The PDK used here is IHP SG13G2 with a modified .lib file: the timing, capacitance and power values were changed, while the .lef, .gds and wire RC files are unchanged. All results below are for the modified .lib, and differ from what the original PDK gives.

--- src/rtl/irq_controller_pkg.sv ---
// Shared constants and state encoding for the interrupt controller.
// Source indices double as priorities (0 is highest).
package irq_controller_pkg;
  localparam int NSRC = 5;
  localparam logic [NSRC-1:0] EXC_BITS = 5'b00011;
  localparam logic [31:0] BASE = 32'h4000_0030;

  localparam int SRC_ERRINST = 0;
  localparam int SRC_OVF     = 1;
  localparam int SRC_TCOVF   = 2;
  localparam int SRC_RXRDY   = 3;
  localparam int SRC_TXRDY   = 4;

  localparam logic [1:0] REG_PEND   = 2'd0;
  localparam logic [1:0] REG_MASK   = 2'd1;
  localparam logic [1:0] REG_CAUSE  = 2'd2;
  localparam logic [1:0] REG_STATUS = 2'd3;

  typedef enum logic [1:0] {
    IDLE    = 2'd0,
    REQ     = 2'd1,
    SERVICE = 2'd2
  } state_t;
endpackage

--- src/rtl/irq_controller_prio.sv ---
// Lowest-index-wins one-hot priority encoder.
// Isolates the lowest set bit with the two's-complement trick.
module prio_enc_onehot #(
  parameter int N = 5
) (
  input  logic [N-1:0] i_req,
  output logic [N-1:0] o_gnt
);
  assign o_gnt = i_req & (~i_req + N'(1));
endmodule

--- src/rtl/irq_controller.sv ---
// Prioritised interrupt/exception controller with a 4-word
// register window; sequences request, service and return.
module irq_controller
  import irq_controller_pkg::*;
(
  input  logic            C,
  input  logic            R,
  input  logic [NSRC-1:0] src,
  input  logic            kernel,
  output logic            irq_req,
  output logic [NSRC-1:0] irq_cause,
  input  logic            irq_ack,
  input  logic            eret,
  input  logic [31:0]     addr,
  input  logic            rd,
  input  logic            wr,
  input  logic [31:0]     wdata,
  output logic [31:0]     rdata
);
  state_t r_state, w_state_n;
  logic [NSRC-1:0] r_src_d, r_pend, r_mask, r_cause, r_icause;
  logic [NSRC-1:0] w_icause_n, w_rise, w_elig, w_win;
  logic [NSRC-1:0] w_clr, w_pend_n;
  logic r_ie, w_ie_n, r_req, w_req_n;
  logic [31:0] r_rdata, w_rdata_n;
  logic w_hit, w_wr_pend, w_wr_mask, w_wr_stat, w_take;
  logic w_unused;

  assign w_unused = ^{wdata[31:NSRC], addr[1:0]};

  assign w_hit     = addr[31:4] == BASE[31:4];
  assign w_wr_pend = wr & w_hit & (addr[3:2] == REG_PEND);
  assign w_wr_mask = wr & w_hit & (addr[3:2] == REG_MASK);
  assign w_wr_stat = wr & w_hit & (addr[3:2] == REG_STATUS);

  // Exceptions are level-sensitive; peripherals are edge-latched.
  assign w_rise = src & ~r_src_d & ~EXC_BITS;
  assign w_elig = (src & EXC_BITS) | (r_pend & r_mask);
  assign w_take = (r_state == REQ) & irq_ack & r_req;

  prio_enc_onehot #(.N(NSRC)) u_prio (
    .i_req (w_elig),
    .o_gnt (w_win)
  );

  always_comb begin
    w_state_n  = r_state;
    w_req_n    = 1'b0;
    w_icause_n = '0;
    w_ie_n     = w_wr_stat ? wdata[0] : r_ie;
    unique case (r_state)
      IDLE: begin
        if (r_ie && |w_elig && !kernel) begin
          w_state_n  = REQ;
          w_req_n    = 1'b1;
          w_icause_n = w_win;
        end
      end
      REQ: begin
        if (w_take) begin
          w_state_n = SERVICE;
          w_ie_n    = 1'b0;
        end else if (~|w_elig) begin
          w_state_n = IDLE;
        end else begin
          w_req_n    = ~kernel;
          w_icause_n = w_win;
        end
      end
      SERVICE: begin
        if (eret) begin
          w_ie_n    = 1'b1;
          w_state_n = IDLE;
        end
      end
      default: w_state_n = IDLE;
    endcase
  end

  // New edges win over same-cycle clears.
  assign w_clr = (w_wr_pend ? wdata[NSRC-1:0] : '0)
               | (w_take ? r_icause : '0);
  assign w_pend_n = ((r_pend & ~w_clr) | w_rise) & ~EXC_BITS;

  always_comb begin
    w_rdata_n = '0;
    if (rd && w_hit) begin
      case (addr[3:2])
        REG_PEND:  w_rdata_n = 32'(r_pend);
        REG_MASK:  w_rdata_n = 32'(r_mask);
        REG_CAUSE: w_rdata_n = 32'(r_cause);
        default:   w_rdata_n = {30'b0, r_state == SERVICE, r_ie};
      endcase
    end
  end

  always_ff @(posedge C or negedge R) begin
    if (!R) begin
      r_state  <= IDLE;
      r_src_d  <= '0;
      r_pend   <= '0;
      r_mask   <= '0;
      r_cause  <= '0;
      r_icause <= '0;
      r_ie     <= 1'b1;
      r_req    <= 1'b0;
      r_rdata  <= '0;
    end else begin
      r_state  <= w_state_n;
      r_src_d  <= src;
      r_pend   <= w_pend_n;
      r_icause <= w_icause_n;
      r_ie     <= w_ie_n;
      r_req    <= w_req_n;
      r_rdata  <= w_rdata_n;
      if (w_wr_mask) r_mask <= wdata[NSRC-1:0] & ~EXC_BITS;
      if (w_take) r_cause <= r_icause;
    end
  end

  assign irq_req   = r_req;
  assign irq_cause = r_icause;
  assign rdata     = r_rdata;
endmodule

--- config.mk ---
export PLATFORM = ihp-sg13g2
export DESIGN_NAME = irq_controller
export DESIGN_NICKNAME = d
export VERILOG_FILES = /design/src/rtl/irq_controller_pkg.sv /design/src/rtl/irq_controller_prio.sv /design/src/rtl/irq_controller.sv
export SDC_FILE = /design/constraint.sdc
export NUM_CORES = 1
export LEC_CHECK = 0
export CORE_AREA = 20 20 104 107
export CTS_BUF_LIST = sg13g2_buf_8
export DETAILED_ROUTE_END_ITERATION = 10
export DIE_AREA = 0 0 124 127
export DONT_BUFFER_PORTS = 1
export LIB_FILES = /design/modified/sg13g2_stdcell_typ_1p20V_25C.lib
export PLACE_DENSITY = 0.64
export SYNTH_ARGS = -nofsm -noshare
export SYNTH_HDL_FRONTEND = slang
export SYNTH_HIERARCHICAL = 1
export SYNTH_SLANG_ARGS = --single-unit
--- constraint.sdc ---
create_clock -name C -period 2.9 [get_ports C]
set_clock_uncertainty 0.2 [all_clocks]
set_input_delay 0.145 -clock C [delete_from_list [all_inputs] [get_ports C]]
set_output_delay 0.145 -clock C [all_outputs]
set_load 0.02 [all_outputs]
--- ihp-sg13g2_excerpts/config.mk ---
# From ihp-sg13g2/config.mk (excerpt)
# The design's config.mk overrides what is set with ?=.
export DONT_USE_CELLS += \
sg13g2_lgcp_1 \
sg13g2_sighold \
sg13g2_slgcp_1 \
sg13g2_dfrbp_2
export IO_PLACER_V ?= Metal2
export IO_PLACER_H ?= Metal3
export CORE_MARGIN ?= 17.5
export PLACE_DENSITY ?= 0.65
export MIN_ROUTING_LAYER    ?= Metal2
export MAX_ROUTING_LAYER    ?= Metal5
--- ihp-sg13g2_excerpts/tech.lef ---
# From ihp-sg13g2/lef/sg13g2_tech.lef (excerpt)
LAYER Metal2
  TYPE ROUTING ;
  DIRECTION VERTICAL ;
  PITCH 0.48 ;
  WIDTH 0.20 ;
END Metal2
LAYER Metal3
  TYPE ROUTING ;
  DIRECTION HORIZONTAL ;
  PITCH 0.42 ;
  WIDTH 0.20 ;
END Metal3
LAYER Metal4
  TYPE ROUTING ;
  DIRECTION VERTICAL ;
  PITCH 0.48 ;
  WIDTH 0.20 ;
END Metal4
LAYER Metal5
  TYPE ROUTING ;
  DIRECTION HORIZONTAL ;
  PITCH 0.42 ;
  WIDTH 0.20 ;
END Metal5
# From ihp-sg13g2/lef/sg13g2_stdcell.lef (excerpt)
SITE CoreSite
  CLASS CORE ;
  SIZE 0.48 BY 3.78 ;
END CoreSite
--- ihp-sg13g2_excerpts/setRC.tcl ---
# From ihp-sg13g2/setRC.tcl (excerpt)
# Resistance in kohm and capacitance in pF, per um of wire. Final timing uses extracted values instead.
set_layer_rc -layer Metal2 -resistance 2.53519E-03 -capacitance 1.69121E-04
set_layer_rc -layer Metal3 -resistance 1.54329E-03 -capacitance 1.82832E-04
set_layer_rc -layer Metal4 -resistance 6.31424E-04 -capacitance 1.66454E-04
set_layer_rc -layer Metal5 -resistance 6.84051E-04 -capacitance 8.57431E-05
set_wire_rc -signal -resistance 2.07259E-03 -capacitance 1.73072E-04
set_wire_rc -clock -resistance 2.48603E-03 -capacitance 1.44812E-04
--- ihp-sg13g2_excerpts/modified/cells.lib ---
/* modified .lib (not the original values) */
/* Excerpt of the modified library that the flow read. It holds, for a selection of cell families,
   the type with the most instances after synthesis of run 1. It also covers part of the worst setup
   path after synthesis of run 1. Some of that path's arcs have their delay table, with only the
   index points near the path's slews and loads. Where several tables fit an arc's edges, the
   slowest sets its delay; tables that set no delay on this path are left out. Further tables are
   examples, with their first few index points only. Other cells, attributes and tables are omitted.
   */
/* /design/modified/sg13g2_stdcell_typ_1p20V_25C.lib (modified) */
library (sg13g2_stdcell_typ_1p20V_25C) {
  delay_model : table_lookup;
  capacitive_load_unit (1,pf);
  leakage_power_unit : "1pW";
  time_unit : "1ns";
  voltage_unit : "1V";
  nom_voltage : 1.2;
  power_lut_template (POWER_7x7ds1) {
    variable_1 : input_transition_time;
    variable_2 : total_output_net_capacitance;
  }
  lu_table_template (TIMING_DELAY_7x7ds1) {
    variable_1 : input_net_transition;
    variable_2 : total_output_net_capacitance;
  }
  power_lut_template (passive_POWER_7x1ds1) {
    variable_1 : input_transition_time;
  }
  cell (sg13g2_a22oi_1) {
    area : 10.8486;
    cell_leakage_power : 87.485;
    pin (Y) {
      direction : "output";
      function : "!((A1*A2)+(B1*B2))";
      timing () {
        related_pin : "A1";
        timing_sense : negative_unate;
        timing_type : combinational;
        cell_rise (TIMING_DELAY_7x7ds1) {
          index_1 ("0.0186, 0.0966");
          index_2 ("0.001, 0.0234");
          values ( \
            "0.0708386, 0.24307", \
            "0.107457, 0.286701" \
          );
        }
      }
    }
    pin (A1) {
      direction : "input";
      capacitance : 0.00232771;
    }
    pin (A2) {
      direction : "input";
      capacitance : 0.00232177;
    }
    pin (B1) {
      direction : "input";
      capacitance : 0.0022784;
    }
    pin (B2) {
      direction : "input";
      capacitance : 0.00226154;
    }
  }
  cell (sg13g2_and2_1) {
    area : 9.072;
    cell_leakage_power : 55.044;
    pin (X) {
      direction : "output";
      function : "(A*B)";
      timing () {
        related_pin : "A";
        timing_sense : positive_unate;
        timing_type : combinational;
        cell_rise (TIMING_DELAY_7x7ds1) {
          index_1 ("0.0186, 0.0966, 0.174");
          index_2 ("0.001, 0.0234");
          values ( \
            "0.0749162, 0.152643", \
            "0.111291, 0.190117", \
            "0.13516, 0.21492" \
          );
        }
      }
    }
    pin (A) {
      direction : "input";
      capacitance : 0.00277139;
    }
    pin (B) {
      direction : "input";
      capacitance : 0.00276437;
    }
  }
  cell (sg13g2_buf_1) {
    area : 7.2576;
    cell_leakage_power : 45.23;
    pin (X) {
      direction : "output";
      function : "A";
      timing () {
        related_pin : "A";
        timing_sense : positive_unate;
        timing_type : combinational;
        cell_rise (TIMING_DELAY_7x7ds1) {
          index_1 ("0.0186, 0.0966, 0.174");
          index_2 ("0.001, 0.0234, 0.039");
          values ( \
            "0.0745514, 0.172973, 0.238337", \
            "0.124461, 0.223842, 0.289312", \
            "0.155682, 0.256168, 0.321515" \
          );
        }
      }
      internal_power () {
        related_pin : "A";
        rise_power (POWER_7x7ds1) {
          index_1 ("0.0186, 0.0966, 0.174");
          index_2 ("0.001, 0.0234");
          values ( \
            "0.00428582, 0.00459332", \
            "0.00408229, 0.00433433", \
            "0.00411078, 0.00429568" \
          );
        }
      }
    }
    pin (A) {
      direction : "input";
      capacitance : 0.00258026;
    }
  }
  cell (sg13g2_dfrbpq_1) {
    area : 48.9888;
    cell_leakage_power : 418.623;
    pin (Q) {
      direction : "output";
      function : "IQ";
      timing () {
        related_pin : "CLK";
        timing_sense : non_unate;
        timing_type : rising_edge;
        cell_rise (TIMING_DELAY_7x7ds1) {
          index_1 ("0.0186, 0.0966, 0.174");
          index_2 ("0.001, 0.0234, 0.039");
          values ( \
            "0.137555, 0.194969, 0.233087", \
            "0.170617, 0.228538, 0.266758", \
            "0.193206, 0.25102, 0.28923" \
          );
        }
      }
    }
    pin (CLK) {
      direction : "input";
      capacitance : 0.00268659;
      internal_power () {
        rise_power (passive_POWER_7x1ds1) {
          index_1 ("0.0186, 0.0966");
          values ( \
            "0.00618621, 0.00596988" \
          );
        }
      }
    }
    pin (D) {
      direction : "input";
      capacitance : 0.00137703;
    }
    pin (RESET_B) {
      direction : "input";
      capacitance : 0.00493406;
    }
    ff (IQ,IQN) {
      clear : "RESET_B'";
      clocked_on : "CLK";
      next_state : "D";
    }
  }
  cell (sg13g2_inv_1) {
    area : 5.4432;
    cell_leakage_power : 34.0217;
    pin (Y) {
      direction : "output";
      function : "!(A)";
      timing () {
        related_pin : "A";
        timing_sense : negative_unate;
        timing_type : combinational;
        cell_rise (TIMING_DELAY_7x7ds1) {
          index_1 ("0.0186, 0.0966");
          index_2 ("0.001, 0.0234, 0.039");
          values ( \
            "0.031464, 0.129892, 0.19605", \
            "0.0609451, 0.19489, 0.263683" \
          );
        }
      }
    }
    pin (A) {
      direction : "input";
      capacitance : 0.00243733;
    }
  }
  cell (sg13g2_mux2_1) {
    area : 18.144;
    cell_leakage_power : 169.974;
    pin (X) {
      direction : "output";
      function : "(!S*A0)+(S*A1)";
      timing () {
        related_pin : "S";
        timing_sense : negative_unate;
        timing_type : combinational;
        when : "(A0 * !A1)";
        cell_fall (TIMING_DELAY_7x7ds1) {
          index_1 ("0.174, 0.3294");
          index_2 ("0.001, 0.0234");
          values ( \
            "0.183603, 0.246195", \
            "0.212593, 0.275275" \
          );
        }
      }
      internal_power () {
        related_pin : "S";
        rise_power (POWER_7x7ds1) {
          index_1 ("0.0186, 0.0966, 0.174");
          index_2 ("0.001, 0.0234");
          values ( \
            "0.00517376, 0.0053907", \
            "0.0051217, 0.00532764", \
            "0.00510391, 0.0052695" \
          );
        }
      }
    }
    pin (A0) {
      direction : "input";
      capacitance : 0.00261372;
    }
    pin (A1) {
      direction : "input";
      capacitance : 0.00271153;
    }
    pin (S) {
      direction : "input";
      capacitance : 0.00474729;
    }
  }
  cell (sg13g2_nand2_1) {
    area : 7.2576;
    cell_leakage_power : 57.6844;
    pin (Y) {
      direction : "output";
      function : "!(A*B)";
    }
    pin (A) {
      direction : "input";
      capacitance : 0.00279935;
    }
    pin (B) {
      direction : "input";
      capacitance : 0.00288878;
    }
  }
  cell (sg13g2_nand3_1) {
    area : 9.072;
    pin (Y) {
      direction : "output";
      function : "!(A*B*C)";
      timing () {
        related_pin : "B";
        timing_sense : negative_unate;
        timing_type : combinational;
        cell_fall (TIMING_DELAY_7x7ds1) {
          index_1 ("0.0966, 0.174, 0.3294");
          index_2 ("0.001, 0.0234");
          values ( \
            "0.136398, 0.383672", \
            "0.165871, 0.437931", \
            "0.205612, 0.530666" \
          );
        }
      }
    }
    pin (A) {
      direction : "input";
      capacitance : 0.00279338;
    }
    pin (B) {
      direction : "input";
      capacitance : 0.00291921;
    }
    pin (C) {
      direction : "input";
      capacitance : 0.00288979;
    }
  }
  cell (sg13g2_nor2b_1) {
    area : 9.072;
    cell_leakage_power : 59.9187;
    pin (Y) {
      direction : "output";
      function : "!(A+!B_N)";
    }
    pin (A) {
      direction : "input";
      capacitance : 0.00309889;
    }
    pin (B_N) {
      direction : "input";
      capacitance : 0.00240189;
    }
  }
  cell (sg13g2_nor4_2) {
    area : 21.7728;
    pin (Y) {
      direction : "output";
      function : "!(A+B+C+D)";
      timing () {
        related_pin : "A";
        timing_sense : negative_unate;
        timing_type : combinational;
        cell_rise (TIMING_DELAY_7x7ds1) {
          index_1 ("0.0186, 0.0966");
          index_2 ("0.001, 0.0468, 0.078");
          values ( \
            "0.144565, 0.501948, 0.741642", \
            "0.177658, 0.535756, 0.776311" \
          );
        }
      }
      timing () {
        related_pin : "D";
        timing_sense : negative_unate;
        timing_type : combinational;
        cell_rise (TIMING_DELAY_7x7ds1) {
          index_1 ("0.174, 0.3294");
          index_2 ("0.001, 0.0468");
          values ( \
            "0.135733, 0.510687", \
            "0.168232, 0.585507" \
          );
        }
      }
    }
    pin (A) {
      direction : "input";
      capacitance : 0.00610441;
    }
    pin (B) {
      direction : "input";
      capacitance : 0.00606019;
    }
    pin (C) {
      direction : "input";
      capacitance : 0.00601238;
    }
    pin (D) {
      direction : "input";
      capacitance : 0.00586601;
    }
  }
  cell (sg13g2_o21ai_1) {
    area : 9.072;
    cell_leakage_power : 53.1888;
    pin (Y) {
      direction : "output";
      function : "!((A1+A2)*B1)";
      timing () {
        related_pin : "A1";
        timing_sense : negative_unate;
        timing_type : combinational;
        cell_rise (TIMING_DELAY_7x7ds1) {
          index_1 ("0.0186, 0.0966, 0.174");
          index_2 ("0.001, 0.0234");
          values ( \
            "0.0922413, 0.308605", \
            "0.131581, 0.353324", \
            "0.15716, 0.391596" \
          );
        }
      }
    }
    pin (A1) {
      direction : "input";
      capacitance : 0.00354013;
    }
    pin (A2) {
      direction : "input";
      capacitance : 0.00350763;
    }
    pin (B1) {
      direction : "input";
      capacitance : 0.00337011;
    }
  }
  cell (sg13g2_or3_1) {
    area : 12.7008;
    cell_leakage_power : 85.3461;
    pin (X) {
      direction : "output";
      function : "(A+B+C)";
      timing () {
        related_pin : "A";
        timing_sense : positive_unate;
        timing_type : combinational;
        cell_rise (TIMING_DELAY_7x7ds1) {
          index_1 ("0.0186, 0.0966, 0.174");
          index_2 ("0.001, 0.0234");
          values ( \
            "0.0632653, 0.129553", \
            "0.103333, 0.170007", \
            "0.130574, 0.198319" \
          );
        }
      }
    }
    pin (A) {
      direction : "input";
      capacitance : 0.00197161;
    }
    pin (B) {
      direction : "input";
      capacitance : 0.001921;
    }
    pin (C) {
      direction : "input";
      capacitance : 0.00182634;
    }
  }
  cell (sg13g2_tielo) {
    area : 7.2576;
    cell_leakage_power : 32.9734;
    pin (L_LO) {
      direction : "output";
      function : "0";
    }
  }
}
(results with the modified .lib)
## The excerpt's cells in the synthesized netlist of run 1

Cells by type:

| cell type | number | area (µm²) |
|---|---|---|
| buf_1 | 30 | 217.7 |
| dfrbpq_1 | 28 | 1371.7 |
| o21ai_1 | 10 | 90.7 |
| mux2_1 | 9 | 163.3 |
| and2_1 | 9 | 81.6 |
| nor2b_1 | 9 | 81.6 |
| nor4_2 | 8 | 174.2 |
| nand2_1 | 7 | 50.8 |
| inv_1 | 6 | 32.7 |
| a22oi_1 | 3 | 32.5 |
| or3_1 | 2 | 25.4 |
| nand3_1 | 1 | 9.1 |
| tielo | 1 | 7.3 |
| other types (11) | 37 | 373.8 |
| total | 160 | 2712.4 |

## Worst setup path after synthesis of run 1, arc by arc

No wires, ideal clock.

| launch | value |
|---|---|
| kind | input-to-reg |
| input arrival | 0.1450 ns |

Arc by arc:

| cell type | timing arc | transitions | input slew (ns) | fanout | load (pF) | cell delay (ns) |
|---|---|---|---|---|---|---|
| nor4_2 | A->Y | fall->rise | 0.0000 | 6 | 0.0182 | 0.2708 |
| nand3_1 | B->Y | rise->fall | 0.2743 | 1 | 0.0057 | 0.2554 |
| nor4_2 | D->Y | fall->rise | 0.1769 | 3 | 0.0144 | 0.2460 |
| mux2_1 | S->X | rise->fall | 0.2542 | 1 | 0.0014 | 0.1996 |

| at the end point | value |
|---|---|
| arrival time | 1.1169 ns |
| data required time | 2.5935 ns |
| setup slack | 1.4766 ns |

(results with the modified .lib)
==> flow_summary.yaml, run 1 <==
timing:
  finalCritPeriodShare_pct: 77.7
  max_slew.worst_pin.slew_ps: 770
  maxClockFrequency_mhz: 444
  rsz0062_at_grt: "false"
  holdWs_ps: 3.91
  final_hold_viol_count: 0
  slew_headroom_pct: 69.3
  layout_min_cycle_time_ps: 2250
  fanout_violations: 0
  final_max_slew_viol_count: 0
  report.final.setup_viol: 0
  setup_tns_ps: 0
job:
  cap_violations: 0
worst_setup_path:
  worst_setup_path_end_kind: "flop"
  crit_end: "rdata[0]"
  regToRegEndpoint: "r_ie"
  worstSetupStartpoint: "addr[4]"
  critPathRequiredTime_ps: 2820
  data_arrival_time_at_the_worst_slack_endpoint_ps: 2180
  path_max_fanout: 7
  crit_path_class: "input pin to flop"
  startpoint_type: "input pin"
  reg2reg_from: "irq_req"
  rrSetupSlack_ps: 1010
  reg2regPathDepth: 5
cells_and_area:
  diodes: 0
  utilization_pct: 45.0
  synthToLayoutAreaGrowth_pct: 15.2
  fin_area_mm2: 0.00312
  finish.cell_count_without_fillers: 184
  nets: 262
  drive_above_1_share_pct: 8.15
floorplan:
  floorplan.die_area_mm2: 0.0157
  fp.dieH_um: 127
  die_width_um: 124
  initial_utilization_pct: 39.1
  core.rowCount: 22
  coreArea_mm2: 0.00695
  ios: 114
  nWellTaps: 0
route:
  detailroute.wirelength.metal3_mm: 2.60
  first_iter_violations: 58
  post-route-drc-count: 0
  vias: 1073
  routedWlPerCell_um: 31.6
  detailedRoute.firstPassIterationCount: 6
  detail_route.wirelength_mm: 5.81
  route.metal4.wl_um: 34
  routed_via_density: 5.83
  ant_nets: 0
  metal2_wire_length_mm: 3.18
synth:
  synthesis.area_per_instance_um2: 17.0
  yosys.cell_types.count: 24
  yosys_register_bits: 28
  syn-instance-count: 160
  post_synth_design_cell_area_mm2: 0.00271
  synth-seq-area-share_pct: 50.6
  ys.warnings.count: 4
placed_design:
  buffer_ports.inserted: 0
  gp_congestion: 0.559
  dp_hpwl_mm: 4.51
  place_inst: 156
  placement.cell_area_mm2: 0.00268
global_route:
  number_of_antenna_violations_at_the_first_check_in_global_routing: 0
  grt_max_degree: 29
  gr-usage-all-layers_pct: 5.00
  grt_pass1_wl_mm: 8.42
  grt.overflow.total: 0
  grt_pass1_vias: 1235
power:
  max-vdd-ir-drop_mv: 1.92
  power-per-cell-area_mw_per_mm2: 197
  leakage_nw: 146
clock_tree:
  clock_tree.htree_level_count: 2
  clock_root_buffer: "buf_8"
  cts-buffers-inserted: 5
  cts.sinks: 28
  clk_path_buf_depth: 2
  clock_tree_from_tritoncts: "built"
  clk-insertion-delay-late_ps: 230
  clkSlewWorstSetupHoldPaths_ps: 50
run_status:
  run_status: "finished clean"
worst_hold_path:
  timing.hold.worst.class: "input pin to flop"
## metrics by stage
stage / total power, W / setup slack (ps)
2_1_floorplan: 0.000404 / 1480
3_3_place_gp: 0.000408 / 968
3_5_place_dp: 0.000411 / 948
4_1_cts: 0.000619 / 652
5_1_grt: 0.000644 / 468
6_report: 0.000616 / 646
## worst min path at each step
stage / startpoint / to / depth (start not counted)
floorplan: src[2] / r_src_d[2] / 0
global placement: src[3] / r_src_d[3] / 0
detailed placement: src[3] / r_src_d[3] / 0
CTS: wr / r_mask[3] / 3
global route: addr[3] / rdata[4] / 3
finish: wr / r_pend[4] / 3
## timing repair
item | CTS | global route
hold buffers | 18 | 0
resized for setup | 0 | 0
setup buffers | 0 | 0
endpoints found under the hold margin | 50 | 0
## cell type report
class,count,area [um2]
timing repair buffer,24,337
inverter,6,32.7
clock buffer,5,118
sequential,28,1370
multi-input combinational,94,1070
fill,416,3820
tie,27,196
## where the power goes
| part | switching [W] | total, W | internal, W |
|---|---|---|---|
| Combinational | 0.0000525 | 0.0000910 | 0.0000386 |
| Sequential | 0.0000240 | 0.000342 | 0.000318 |
| Clock | 0.0000882 | 0.000183 | 0.0000951 |
## flip-flops by register name, summed over array words and instances, names as in the netlist
register and flops:
r_ie 1, r_state 2, r_pend 3, r_cause 5
r_mask 3, irq_cause 5, rdata 5, irq_req 1
r_src_d 3
## cell families (layout without fill, tap and decap cells)
logic type,after synthesis,in the layout,share of synthesized area [%]
buffers and inverters,37,35,9.77
DFF,28,28,50.6
muxes,9,9,6.02
AOI/OAI and AO/OA,17,17,6.28
and+or+nand+nor,68,68,27.1
other,1,27,0.268
## routing by layer
metal	track usage, %	part of all wire [%]
Metal2	12.3	55
Metal3	8.29	45
Metal4	0	0.58
Metal5	0	0
## cell usage after synthesis
library cell	instances	area share, %
a21oi_1	2	0.67
a221oi_1	2	1.1
a22oi_1	3	1.2
and2_1	9	3.0
and3_1	3	1.4
buf_1	30	8.0
buf_4	1	0.54
dfrbpq_1	28	51
inv_1	6	1.2
mux2_1	9	6.0
nand2_1	7	1.9
nand2_2	2	0.80
nand2b_1	6	2.0
nand3_1	1	0.33
nand4_1	5	2.0
nor2_1	7	1.9
nor2b_1	9	3.0
nor3_1	2	0.67
nor4_1	6	2.4
nor4_2	8	6.4
o21ai_1	10	3.3
or2_1	1	0.33
or3_1	2	0.94
tielo	1	0.27
## cells in the final DEF (no fill, tap or decap), drive strengths merged
master,netlist,final
a21oi,2,2
a221oi,2,2
a22oi,3,3
and2,9,9
and3,3,3
buf,31,11
dfrbpq,28,28
dlygate4sd3,0,18
inv,6,6
mux2,9,9
nand2,9,9
nand2b,6,6
nand3,1,1
nand4,5,5
nor2,7,7
nor2b,9,9
nor3,2,2
nor4,14,14
o21ai,10,10
or2,1,1
or3,2,2
tielo,1,27
## worst max-delay path, cell delays in order
cell           delay [ps]
nor2b_1               110
nand4_1               700
nor4_2                460
and3_1                220
dlygate4sd3_1         550
Note: power is estimated with default switching activity, not from simulation.
==> run 2, diff against run 1 <==
Clock period 2.9 ns to 2.2 ns, I/O delays scaled along.
(results with the modified .lib)
==> flow_summary.yaml, run 2 (synthesized netlist as in run 1, its figures left out) <==
timing:
  final_max_slew_viol_count: 0
  slew_headroom_pct: 83.0
  setup_tns_ps: 0
  report.final.setup_viol: 0
  max_slew.worst_pin.slew_ps: 426
  rsz0062_at_grt: "false"
  layout_min_cycle_time_ps: 1920
  final_hold_viol_count: 0
  maxClockFrequency_mhz: 521
  finalCritPeriodShare_pct: 87.2
  fanout_violations: 0
power:
  power-per-cell-area_mw_per_mm2: 259
  max-vdd-ir-drop_mv: 1.72
  leakage_nw: 146
cells_and_area:
  finish.cell_count_without_fillers: 187
  drive_above_1_share_pct: 8.56
  utilization_pct: 45.3
  fin_area_mm2: 0.00315
  synthToLayoutAreaGrowth_pct: 16.1
  most_frequent_cells_in_the_layout: "dfrbpq_1, tielo, dlygate4sd3_1"
  diodes: 0
  nets: 265
  layout_commonest_cell: "dfrbpq_1"
floorplan:
  nWellTaps: 0
  die_width_um: 124
  core.rowCount: 22
  initial_utilization_pct: 39.1
  coreArea_mm2: 0.00695
  fp.dieH_um: 127
  ios: 114
  floorplan.die_area_mm2: 0.0157
worst_hold_path:
  timing.hold.worst.class: "input pin to flop"
global_route:
  grt.overflow.total: 0
  grt_pass1_vias: 1208
  grt_pass1_wl_mm: 8.27
  grt_max_degree: 29
  number_of_antenna_violations_at_the_first_check_in_global_routing: 0
  gr-usage-all-layers_pct: 4.99
worst_setup_path:
  path_max_fanout: 6
  critPathRequiredTime_ps: 2130
  crit_path_class: "input pin to flop"
  startpoint_type: "input pin"
  data_arrival_time_at_the_worst_slack_endpoint_ps: 1850
  worst_setup_path_end_kind: "flop"
clock_tree:
  clk_path_buf_depth: 2
  clock_tree_from_tritoncts: "built"
  clk-insertion-delay-late_ps: 240
  clock_root_buffer: "buf_8"
  cts.sinks: 28
  clkSlewWorstSetupHoldPaths_ps: 40
  cts-buffers-inserted: 5
  clock_tree.htree_level_count: 2
route:
  routed_via_density: 5.88
  vias: 1099
  detailedRoute.firstPassIterationCount: 4
  ant_nets: 0
  routedWlPerCell_um: 31.1
  route.metal4.wl_um: 67
  detail_route.wirelength_mm: 5.81
  metal2_wire_length_mm: 3.09
  first_iter_violations: 61
  post-route-drc-count: 0
  detailroute.wirelength.metal3_mm: 2.65
job:
  cap_violations: 0
placed_design:
  gp_congestion: 0.559
  buffer_ports.inserted: 0
  placement.cell_area_mm2: 0.00268
  dp_hpwl_mm: 4.56
  place_inst: 157
run_status:
  run_status: "finished clean"
run 2: critical path: stages:
cell and delay (ps):
nor4_2 340, nand4_1 440, nor4_1 250, a221oi_1 90
dlygate4sd3_1 610
run 2: area by class of cell:
type | count | area (um2)
inverter | 6 | 32.7
multi-input combinational | 94 | 1070
clock buffer | 5 | 118
fill | 417 | 3800
timing repair buffer | 27 | 361
sequential | 28 | 1370
tie | 27 | 196
run 2: worst paths after layout:
check / from / cells after the start / slack, ps / end
max: addr[17] / 5 / 280 / r_ie
min: irq_ack / 3 / 40 / r_cause[3]
max reg2reg: irq_req / 5 / 290 / r_ie
min reg2reg: r_cause[1] / 1 / 90 / r_cause[1]
max in group asynchronous: R / 3 / 530 / r_cause[2]
min in group asynchronous: R / 2 / 650 / r_pend[3]
run 2: routing by layer:
layer	track usage, %	share of wire (%)
Metal2	12.4	53
Metal3	8.14	46
Metal4	0	1.2
Metal5	0	0
run 2: where the power goes:
part	switching [W]	internal [W]	total (W)
sequential	0.0000317	0.000419	0.000451
combinational	0.0000697	0.0000507	0.000120
clock	0.000118	0.000125	0.000244
run 2: through the flow:
step	setup WS [ps]	hold slack (ps)	power, W
after floorplan	812	-61.6	0.000533
after CTS	165	31.8	0.000821
final	282	36.7	0.000815
after global placement	468	-61.1	0.000538
after detailed placement	418	-60.9	0.000542
after global routing	115	46.1	0.000858
run 2: what timing repair did:
action	CTS	global route
hold endpoints to repair	51	0
setup buffers	0	3
gates resized for setup	0	0
hold buffers	18	0
endpoints found under the setup margin	0	1
==> run 3, diff against run 2 <==
Settings changed: CORE_AREA 20 20 104 107 to 20 20 87 90, DIE_AREA 0 0 124 127 to 0 0 107 110, PLACE_DENSITY 0.64 to 0.9.
(results with the modified .lib)
==> flow_summary.yaml, run 3 (synthesized netlist as in run 1, its figures left out) <==
global_route:
  globalRoutemetal2Util_pct: 20.5
  grt.overflow.total: 0
  grt_pass1_wl_mm: 9.14
  grt_util_metal4_pct: 0
  grt_pass1_vias: 1185
  grt_max_degree: 29
  gr-usage-all-layers_pct: 7.49
  grt_use_metal3_pct: 10.4
  grt.busiest_layer: "Metal2"
  number_of_antenna_violations_at_the_first_check_in_global_routing: 0
placed_design:
  buffer_ports.inserted: 0
  dp_hpwl_mm: 4.80
  gp_congestion: 0.551
  placement.cell_area_mm2: 0.00268
cells_and_area:
  layout_commonest_cell: "dfrbpq_1"
  number_of_fill_cells_in_the_layout: 179
  diodes: 0
  most_frequent_cells_in_the_layout: "dfrbpq_1, tielo, dlygate4sd3_1"
  multi_input_area_mm2: 0.00107
  fin_area_mm2: 0.00312
  synthToLayoutAreaGrowth_pct: 15.2
  seq_area_mm2: 0.00137
  nets: 262
  drive_above_1_share_pct: 8.15
clock_tree:
  cts_post_setup_buffers_inserted: 0
  clk-insertion-delay-late_ps: 230
  clk_path_buf_depth: 2
  clock_tree_from_tritoncts: "built"
  cts.sinks: 28
  clock_tree.htree_level_count: 2
  clock_root_buffer: "buf_8"
  ctsHoldBuffers: 18
  cts-buffers-inserted: 5
  clkSlewWorstSetupHoldPaths_ps: 40
  post_cts_resize_count: 0
route:
  first_iter_violations: 118
  detailedRoute.firstPassIterationCount: 4
  vias: 1168
  post-route-drc-count: 0
  detail_route.wirelength_mm: 6.27
  routedWlPerCell_um: 34.1
  routed_via_density: 6.35
  ant_nets: 0
timing:
  final_hold_viol_count: 0
  holdWs_ps: 4.00
  slew_headroom_pct: 81.3
  maxClockFrequency_mhz: 507
  finalCritPeriodShare_pct: 89.7
  report.final.setup_viol: 0
  layout_min_cycle_time_ps: 1970
  setup_tns_ps: 0
  rsz0062_at_grt: "false"
  fanout_violations: 0
  final_max_slew_viol_count: 0
  max_slew.worst_pin.slew_ps: 468
worst_setup_path:
  critical_path.slowest_cell: "dlygate4sd3_1"
  critPathRequiredTime_ps: 2130
  path_max_fanout: 5
  worst_setup_path_end_kind: "flop"
  crit_path_class: "input pin to flop"
  startpoint_type: "input pin"
  data_arrival_time_at_the_worst_slack_endpoint_ps: 1900
  critPathMaxStageDelay_ps: 670
  critical_path.cell_chain: "dlygate4sd3_1 -> nor2b_1 -> nand3_1 -> nor4_2 -> mux2_1"
job:
  cap_violations: 0
floorplan:
  floorplan.die_area_mm2: 0.0118
  initial_utilization_pct: 63.3
  core.rowCount: 17
  ios: 114
  coreArea_mm2: 0.00429
  nWellTaps: 0
  fp.dieH_um: 110
  die_width_um: 107
power:
  power-per-cell-area_mw_per_mm2: 261
  design_power_total_w: 0.000815
  leakage_nw: 54.9
  max-vdd-ir-drop_mv: 2.50
run_status:
  run_status: "finished clean"
worst_hold_path:
  timing.hold.worst.class: "input pin to flop"
-- run 3: report_power, final --
| group | switching, W | internal (W) |
|---|---|---|
| Clock | 0.000108 | 0.000125 |
| Sequential | 0.0000355 | 0.000419 |
| Combinational | 0.0000760 | 0.0000506 |
| Total | 0.000220 | 0.000595 |
-- run 3: critical path: cells and delay by family --
family / cells / cell delay, ps
buffers and inverters: 1 / 670
muxes: 1 / 220
and+or+nand+nor: 3 / 910
-- run 3: through the flow --
stage | utilization [%] | std cells | worst slack, ps
finish | 72.9 | 184 | 226
global route | 72.9 | 184 | 108
CTS | 72.2 | 180 | 258
detailed placement | 62.6 | 157 | 495
global placement | 62.6 | 157 | 542
floorplan | - | 186 | 812
-- run 3: final cells by class --
cell class / count / share of cell area [%]
Multi-Input combinational cell: 94 / 34.2
Inverter: 6 / 1.05
Sequential cell: 28 / 43.9
Clock buffer: 5 / 3.77
Timing Repair Buffer: 24 / 10.8
Tie cell: 27 / 6.27
-- run 3: worst paths after layout --
check | slack [ps] | startpoint | endpoint | depth (start not counted)
min in group asynchronous | 680 | R | r_ie | 2
max in group asynchronous | 540 | R | r_cause[4] | 3
worst min register to register | 100 | r_cause[0] | r_cause[0] | 1
worst max register to register | 250 | irq_req | r_ie | 5
worst min-delay path | 4 | wdata[3] | r_pend[3] | 3
worst max-delay path | 230 | addr[3] | r_mask[4] | 5
-- run 3: layer usage --
metal	wire, um	vias to the layer above
Metal5	0	-
Metal4	182	0
Metal3	2430	33
Metal1	-	576
Metal2	3660	559
